`src/rtl/uart_packet_pkg.sv`:
```
// Shared constants for the UART packet layer: message types, header length
// and the packet engine state encoding.
package uart_packet_pkg;

    localparam int HDR_LEN = 4;

    localparam logic [7:0] TYPE_INFO     = 8'd0;
    localparam logic [7:0] TYPE_INVALID  = 8'd1;
    localparam logic [7:0] TYPE_PUSH_JOB = 8'd2;
    localparam logic [7:0] TYPE_ACK      = 8'd3;
    localparam logic [7:0] TYPE_NONCE    = 8'd4;

    typedef enum logic [2:0] {
        ST_IDLE,
        ST_READ,
        ST_DISCARD,
        ST_PARSE,
        ST_SEND
    } state_e;

endpackage

```
`src/rtl/uart_tx_sequencer.sv`:
```
// Serialises one reply frame (length, two zero bytes, type, payload LSB first)
// or a single PING byte into uart transmit strobes, one byte per free slot.
module uart_tx_sequencer
    import uart_packet_pkg::*;
(
    input  logic        clk_i,
    input  logic        rst_i,
    input  logic        load_i,
    input  logic        ping_i,
    input  logic [7:0]  len_i,
    input  logic [7:0]  type_i,
    input  logic [63:0] payload_i,
    input  logic        tx_busy_i,
    output logic        tx_start_o,
    output logic [7:0]  tx_byte_o,
    output logic        active_o
);

    logic        active_q;
    logic        tx_start_q;
    logic [7:0]  tx_byte_q;
    logic [7:0]  idx_q;
    logic        ping_q;
    logic [7:0]  len_q;
    logic [7:0]  type_q;
    logic [63:0] payload_q;

    logic        cur_active;
    logic        cur_ping;
    logic [7:0]  cur_len;
    logic [7:0]  cur_type;
    logic [7:0]  cur_idx;
    logic [63:0] cur_payload;
    logic        fire;
    logic        last;
    logic [7:0]  cur_byte;

    function automatic logic [7:0] frame_byte(input logic ping, input logic [7:0] idx,
                                              input logic [7:0] len, input logic [7:0] typ,
                                              input logic [63:0] pl);
        logic [2:0] off;
        off = 3'(idx - 8'(HDR_LEN));
        if (ping || idx == 8'd1 || idx == 8'd2) return 8'h00;
        if (idx == 8'd0) return len;
        if (idx == 8'd3) return typ;
        return pl[{off, 3'b000} +: 8];
    endfunction

    // A load is usable on the same edge so the first byte leaves without a bubble.
    always_comb begin
        cur_active  = load_i | active_q;
        cur_ping    = load_i ? ping_i    : ping_q;
        cur_len     = load_i ? len_i     : len_q;
        cur_type    = load_i ? type_i    : type_q;
        cur_payload = load_i ? payload_i : payload_q;
        cur_idx     = load_i ? 8'd0      : idx_q;
        fire        = cur_active && !tx_busy_i && !tx_start_q;
        last        = cur_ping || (cur_idx == cur_len - 8'd1);
        cur_byte    = frame_byte(cur_ping, cur_idx, cur_len, cur_type, cur_payload);
    end

    always_ff @(posedge clk_i or posedge rst_i) begin
        if (rst_i) begin
            active_q   <= 1'b0;
            tx_start_q <= 1'b0;
            tx_byte_q  <= 8'h00;
            idx_q      <= 8'd0;
        end else begin
            tx_start_q <= fire;
            if (fire) begin
                tx_byte_q <= cur_byte;
                idx_q     <= cur_idx + 8'd1;
                active_q  <= !last;
            end else begin
                idx_q    <= cur_idx;
                active_q <= cur_active;
            end
        end
    end

    always_ff @(posedge clk_i) begin
        if (load_i) begin
            ping_q    <= ping_i;
            len_q     <= len_i;
            type_q    <= type_i;
            payload_q <= payload_i;
        end
    end

    assign tx_start_o = tx_start_q;
    assign tx_byte_o  = tx_byte_q;
    assign active_o   = active_q;

endmodule

```
`src/rtl/uart_packet_engine.sv`:
```
// Packet layer above the byte uart: frames length-prefixed requests, answers
// PING/GET_INFO, latches PUSH_JOB work and reports golden nonces.
module uart_packet_engine
    import uart_packet_pkg::*;
#(
    parameter int          MSG_BUF_LEN    = 60,
    parameter int          WORK_BYTES     = 12,
    parameter logic [63:0] INFO_WORD      = 64'hDEADBEEF13370D13,
    parameter int          TIMEOUT_CYCLES = 12000000
) (
    input  logic                    sys_clk,
    input  logic                    rst,
    input  logic                    rx_valid,
    input  logic [7:0]              rx_byte,
    input  logic                    tx_busy,
    output logic                    tx_start,
    output logic [7:0]              tx_byte,
    input  logic                    nonce_valid,
    input  logic [31:0]             nonce,
    output logic [WORK_BYTES*8-1:0] work_data,
    output logic                    work_valid,
    output logic                    proto_error
);

    localparam int              TO_W    = $clog2(TIMEOUT_CYCLES + 1);
    localparam int              BUF_W   = MSG_BUF_LEN * 8;
    localparam int              WORK_W  = WORK_BYTES * 8;
    localparam logic [8:0]      MAX_LEN = 9'(MSG_BUF_LEN + HDR_LEN);
    localparam logic [7:0]      JOB_LEN = 8'(WORK_BYTES + HDR_LEN);
    localparam logic [7:0]      HDR_B   = 8'(HDR_LEN);
    localparam logic [TO_W-1:0] TO_LAST = TO_W'(TIMEOUT_CYCLES - 1);

    state_e            state_q;
    logic [7:0]        len_q;
    logic [7:0]        cnt_q;
    logic [7:0]        type_q;
    logic [TO_W-1:0]   to_q;
    logic [WORK_W-1:0] work_q;
    logic              work_valid_q;
    logic              perr_q;
    logic              npend_q;
    logic [31:0]       nonce_q;
    logic [BUF_W-1:0]  pbuf_q;

    logic        is_info;
    logic        is_job;
    logic        nonce_go;
    logic        seq_active;
    logic        ld;
    logic        ld_ping;
    logic [7:0]  ld_len;
    logic [7:0]  ld_type;
    logic [63:0] ld_payload;

    always_comb begin
        is_info    = (type_q == TYPE_INFO) && (len_q == HDR_B);
        is_job     = (type_q == TYPE_PUSH_JOB) && (len_q == JOB_LEN);
        nonce_go   = (state_q == ST_IDLE) && !rx_valid && npend_q && !seq_active;
        ld         = 1'b0;
        ld_ping    = 1'b0;
        ld_len     = HDR_B;
        ld_type    = TYPE_INVALID;
        ld_payload = '0;
        case (state_q)
            ST_IDLE: begin
                if (rx_valid) begin
                    if (rx_byte == 8'h00) begin
                        ld      = 1'b1;
                        ld_ping = 1'b1;
                    end else if (rx_byte < HDR_B) begin
                        ld = 1'b1;
                    end
                end else if (nonce_go) begin
                    ld         = 1'b1;
                    ld_len     = HDR_B + 8'd4;
                    ld_type    = TYPE_NONCE;
                    ld_payload = {32'h0, nonce_q};
                end
            end
            ST_DISCARD: ld = rx_valid && (cnt_q == len_q);
            ST_PARSE: begin
                ld = 1'b1;
                if (is_info) begin
                    ld_len     = HDR_B + 8'd8;
                    ld_type    = TYPE_INFO;
                    ld_payload = INFO_WORD;
                end else if (is_job) begin
                    ld_type = TYPE_ACK;
                end
            end
            default: ;
        endcase
    end

    // cnt_q holds the 1-based position of the byte about to arrive.
    always_ff @(posedge sys_clk or posedge rst) begin
        if (rst) begin
            state_q      <= ST_IDLE;
            len_q        <= 8'd0;
            cnt_q        <= 8'd0;
            type_q       <= 8'd0;
            to_q         <= '0;
            work_q       <= '0;
            work_valid_q <= 1'b0;
            perr_q       <= 1'b0;
            npend_q      <= 1'b0;
            nonce_q      <= 32'h0;
        end else begin
            work_valid_q <= 1'b0;
            perr_q       <= 1'b0;
            if (nonce_valid) begin
                npend_q <= 1'b1;
                nonce_q <= nonce;
            end else if (nonce_go) begin
                npend_q <= 1'b0;
            end
            case (state_q)
                ST_IDLE: begin
                    to_q <= '0;
                    if (rx_valid) begin
                        if (rx_byte != 8'h00 && rx_byte < HDR_B) begin
                            perr_q  <= 1'b1;
                            state_q <= ST_SEND;
                        end else if (rx_byte != 8'h00) begin
                            len_q <= rx_byte;
                            cnt_q <= 8'd2;
                            if ({1'b0, rx_byte} > MAX_LEN) begin
                                perr_q  <= 1'b1;
                                state_q <= ST_DISCARD;
                            end else begin
                                state_q <= ST_READ;
                            end
                        end
                    end else if (nonce_go) begin
                        state_q <= ST_SEND;
                    end
                end
                ST_READ, ST_DISCARD: begin
                    if (rx_valid) begin
                        to_q  <= '0;
                        cnt_q <= cnt_q + 8'd1;
                        if (state_q == ST_READ && cnt_q == HDR_B) type_q <= rx_byte;
                        if (cnt_q == len_q) state_q <= (state_q == ST_READ) ? ST_PARSE : ST_SEND;
                    end else if (to_q >= TO_LAST) begin
                        perr_q  <= 1'b1;
                        state_q <= ST_IDLE;
                    end else begin
                        to_q <= to_q + TO_W'(1);
                    end
                end
                ST_PARSE: begin
                    state_q <= ST_SEND;
                    if (is_job) begin
                        work_q       <= pbuf_q[BUF_W-1 -: WORK_W];
                        work_valid_q <= 1'b1;
                    end else if (!is_info) begin
                        perr_q <= 1'b1;
                    end
                end
                ST_SEND: if (!seq_active) state_q <= ST_IDLE;
                default: state_q <= ST_IDLE;
            endcase
        end
    end

    // Payload enters at the top, so the newest WORK_BYTES sit in the top slice.
    always_ff @(posedge sys_clk) begin
        if (state_q == ST_READ && rx_valid && cnt_q > HDR_B)
            pbuf_q <= {rx_byte, pbuf_q[BUF_W-1:8]};
    end

    generate
        if (WORK_BYTES < MSG_BUF_LEN) begin : g_spare
            logic buf_unused;
            assign buf_unused = ^pbuf_q[BUF_W-WORK_W-1:0];
        end
    endgenerate

    uart_tx_sequencer u_seq (
        .clk_i     (sys_clk),
        .rst_i     (rst),
        .load_i    (ld),
        .ping_i    (ld_ping),
        .len_i     (ld_len),
        .type_i    (ld_type),
        .payload_i (ld_payload),
        .tx_busy_i (tx_busy),
        .tx_start_o(tx_start),
        .tx_byte_o (tx_byte),
        .active_o  (seq_active)
    );

    assign work_data   = work_q;
    assign work_valid  = work_valid_q;
    assign proto_error = perr_q;

endmodule

```
`config.mk`:
```
export PLATFORM = asap7
export DESIGN_NAME = uart_packet_engine
export DESIGN_NICKNAME = d
export VERILOG_FILES = /design/src/rtl/uart_packet_pkg.sv /design/src/rtl/uart_tx_sequencer.sv /design/src/rtl/uart_packet_engine.sv
export SDC_FILE = /design/constraint.sdc
export NUM_CORES = 1
export LEC_CHECK = 0
export ABC_AREA = 1
export BUFFER_PORTS_ARGS = -buffer_cell BUFx2_ASAP7_75t_R
export CORE_UTILIZATION = 60
export CORNER = BC
export CTS_BUF_LIST = BUFx4_ASAP7_75t_R BUFx8_ASAP7_75t_R BUFx16f_ASAP7_75t_R
export CTS_CLUSTER_SIZE = 12
export DETAILED_ROUTE_END_ITERATION = 10
export GPL_TIMING_DRIVEN = 0
export PLACE_DENSITY = 0.81
export SKIP_CTS_REPAIR_TIMING = 1
export SLEW_MARGIN = 20
export SYNTH_ARGS = -nofsm -noshare
export SYNTH_HDL_FRONTEND = slang
export SYNTH_HIERARCHICAL = 1
export SYNTH_MINIMUM_KEEP_SIZE = 0
export SYNTH_SLANG_ARGS = --single-unit
```
`constraint.sdc`:
```
# times in ps, capacitances in fF
create_clock -name sys_clk -period 924 [get_ports sys_clk]
set_input_delay 0 -clock sys_clk [delete_from_list [all_inputs] [get_ports sys_clk]]
set_output_delay 0 -clock sys_clk [all_outputs]
set_load 3 [all_outputs]
```
==> flow_summary.ini <==
[worst_setup_path]
r2r_end = u_seq/tx_byte_o[0]
worstSetupStartpointType = flip-flop
r2r_start = state_q[2]
cp.arrival_ps = 465
crit_fanout = 10
path_class = reg -> reg
endpoint_kind = flip-flop
cp_slowest_stage_delay_ps = 57
path_cells = NAND2x1 -> NOR3x1 -> NAND2x1 -> INVx1 -> OR4x1 -> BUFx4f -> BUFx4f -> BUFx3 -> BUFx3 -> AO21x1 -> AO21x1 -> AOI21x1 -> AOI21x1 -> OAI21x1
worstPathRequired_ps = 984
crit_path_top_delay_cell = DFFASRHQNx1
reg2reg_depth = 14
reg2reg_slack_ps = 519

[die]
fp.dieH_um = 23.05
die_width_um = 23.05
start_util_pct = 60.87
rows = 77
dieArea_um2 = 531.2
ioPinCount = 152
core-area_um2 = 436.7

[global_route]
grt_pass1_vias = 16190
grt_max_degree = 51
grt-ovfl-total = 0
grt_pass1_wl_um = 8153
grt_use_total_pct = 11.55

[clocking]
h-tree-depth = 2
numCtsBuffers = 43
clk_latency_ps = 79
cts_tree = done
clockBufferDepth = 3
clock_sinks = 377
path_clk_slew_ps = 12
root_buffer = BUFx4

[layout]
multiInputGateArea_um2 = 118.2
seq_area_um2 = 127.4
final_cell_area_um2 = 326.7
area_growth_syn_to_layout_pct = 22.91
drive_gt1_share_pct = 29.01
final_nets = 2688
fill_cells = 2008
num_antenna_cells = 0
final_cells = 2832

[detailed_routing]
vias = 19800
firstDrtPassIters = 4
wirelength_um = 5972
ant_nets = 0
detail_route.wl_per_cell_um = 2.109
route.detailed.drc = 0
viasPerCell = 6.992
wl_m3_um = 2991
drt_iter0_drc = 473
wl_m2_um = 2060
wl_m4_um = 668

[sta]
tightest_slew_ps = 128.4
max-slew-margin-rel_pct = 59.87
period_share_pct = 43.83
setup_viol = 0
hold_viol_final = 0
fin_crit_ps = 405.0
rsz0062_at_grt = no
fin_worst_skew_ps = 6.674
max_freq_mhz = 2469
worst_slack_ps = 519.0
finalSetupTns_ps = 0
report.final.slew_viol_count = 0

[power]
pwr-share-clk_pct = 23.5
power_density_nw_per_um2 = 6761
finalPower_w = 0.002209
switching_share_pct = 38.82
p_leak_nw = 178.8
irDropWorstVdd_mv = 3.829
comb_power_share_pct = 41.2
p_switching_w = 0.0008576
p_seq_share_pct = 35.3
p_int_w = 0.001351

[min_path]
hold_path.class = in -> reg
min_to = cnt_q[3]
min_from = rx_valid
whs_path_depth = 8

[yosys]
ys_ff_latch = 377
synth.yosys.seq_area_share_pct = 47.94
ys_types = 40
syn-instance-count = 1909
syn_area_um2 = 265.8
ys.warnings.count = 33
syn_avg_cell_area_um2 = 0.1392

[place]
placed_area_um2 = 292.1
pre_cts_slack_ps = 535.2
post-dp-hpwl_um = 3894
portBuffers = 150
place.gp.congestion = 0.5826
dp.cells = 2434

[status]
outcome = finished, final reports clean

[run]
maxCapViolCount = 0
## flip-flops by register name (all words and copies together), names as in the netlist
name              count
npend_q               1
to_q                 24
work_valid            1
u_seq/idx_q           8
u_seq/tx_start_o      1
u_seq/ping_q          1
len_q                 8
pbuf_q               96
type_q                8
u_seq/len_q           8
state_q               3
work_data            96
u_seq/tx_byte_o       8
u_seq/active_o        1
nonce_q              32
u_seq/type_q          8
cnt_q                 8
u_seq/payload_q      64
proto_error           1
## layout by cell type, fill, tap and decap left out, drive strengths merged
cell       count
XOR2          13
NOR3           7
AOI221         6
AO22           8
AOI211         2
NOR2         211
XNOR2          8
DFFHQN       177
DFFASRHQN    200
AOI21        119
AND4          13
OR4            4
AO221          7
TIEHI        200
INV          261
OR5            2
AND3          89
OAI21        166
CKINVDC        1
BUF          650
OA211          2
AND5           1
AO21         170
NAND3         21
NAND2        229
OA21          31
AND2          46
OAI22         14
TIELO         20
## how the worst max path moves through the flow
stage / slack, ps / end / cells after the start / startpoint
2_1_floorplan: 578 / u_seq/tx_byte_o[0] / 14 / state_q[0]
3_5_place_dp: 535 / u_seq/tx_byte_o[0] / 14 / state_q[0]
5_1_grt: 507 / u_seq/active_o / 17 / state_q[0]
6_report: 519 / u_seq/tx_byte_o[0] / 14 / state_q[2]
4_1_cts: 529 / u_seq/tx_byte_o[0] / 14 / state_q[0]
3_3_place_gp: 450 / work_data[69] / 2 / rst
## routing by layer
layer / up-vias / part of all wire [%] / track usage (%)
M1: 7382 / - / -
M2: 10720 / 34 / 28.60
M3: 1471 / 50 / 22.89
M4: 225 / 11 / 2.560
M5: 0 / 4.2 / 2.738
M6: 0 / 0 / 0
M7: - / 0 / 0
## critical path: cells and delay by family, from the launching register on
kind                   cells  cell delay (ps)
AOI/OAI and AO/OA          5               72
buffers and inverters      5              121
DFF                        1               57
and+or+nand+nor            4              121
## area by class of cell
class                   count  share of cell area [%]
flip-flops and latches    377                   39.00
multi-input cells        1169                   36.19
repair buffers            472                   10.83
inverters                 252                   3.427
clock buffers              70                   3.258
tie cells                 220                   2.945
plain buffers             108                   2.713
well taps                 154                   1.374
clock inverters            10                  0.2588
## kinds of logic (layout without fill, tap and decap cells)
logic type / after synthesis / in the layout / synth area share [%]
buffers and inverters: 360 / 912 / 7.536
AO/OA/AOI/OAI: 525 / 525 / 21.52
AND/OR/NAND/NOR: 623 / 623 / 21.69
XOR/XNOR: 21 / 21 / 1.267
other: 3 / 220 / 0.04936
flip-flops: 377 / 377 / 47.94
## Yosys cell counts
cell type	number	area, um^2
AND2x2	45	3.937
AND2x4	1	0.1458
AND3x1	88	7.698
AND3x2	1	0.1021
AND4x1	13	1.327
AND5x1	1	0.1166
AO21x1	170	14.87
AO221x1	7	1.021
AO22x1	8	1.050
AOI211x1	2	0.3499
AOI21x1	119	13.88
AOI221x1	6	1.225
BUFx12f	2	0.5249
BUFx2	86	6.269
BUFx3	12	1.050
BUFx4f	5	0.5832
BUFx6f	3	0.4374
DFFASRHQNx1	200	75.82
DFFHQNx1	177	51.61
INVx1	245	10.72
INVx2	5	0.2916
INVx3	1	0.07290
INVx4	1	0.08748
NAND2x1	225	19.68
NAND2x2	4	0.5832
NAND3x1	21	3.368
NOR2x1	205	17.93
NOR2x2	6	0.8748
NOR3x1	6	0.9623
NOR3x2	1	0.2916
OA211x2	2	0.2333
OA21x2	31	3.164
OAI21x1	166	19.36
OAI22x1	14	2.041
OR4x1	4	0.4082
OR5x1	2	0.2333
TIEHIx1	2	0.08748
TIELOx1	1	0.04374
XNOR2x2	8	1.283
XOR2x2	13	2.085
## metrics by stage
stage               utilization [%]  hold slack, ps
finish                        74.81           4.358
global placement              66.57           13.98
global route                  74.81           1.721
CTS                           69.51          -77.20
floorplan                         -           2.303
detailed placement            66.87           12.59
## power groups by stage
stage / Sequential, W / Combinational, W / Clock [W]
3_3_place_gp: 0.000792 / 0.000840 / 0
4_1_cts: 0.000777 / 0.000854 / 0.000518
5_1_grt: 0.000784 / 0.000946 / 0.000539
6_report: 0.000779 / 0.000911 / 0.000519
3_5_place_dp: 0.000792 / 0.000851 / 0
2_1_floorplan: 0.000779 / 0.000751 / 0
Power figures use the tool's default switching activity.
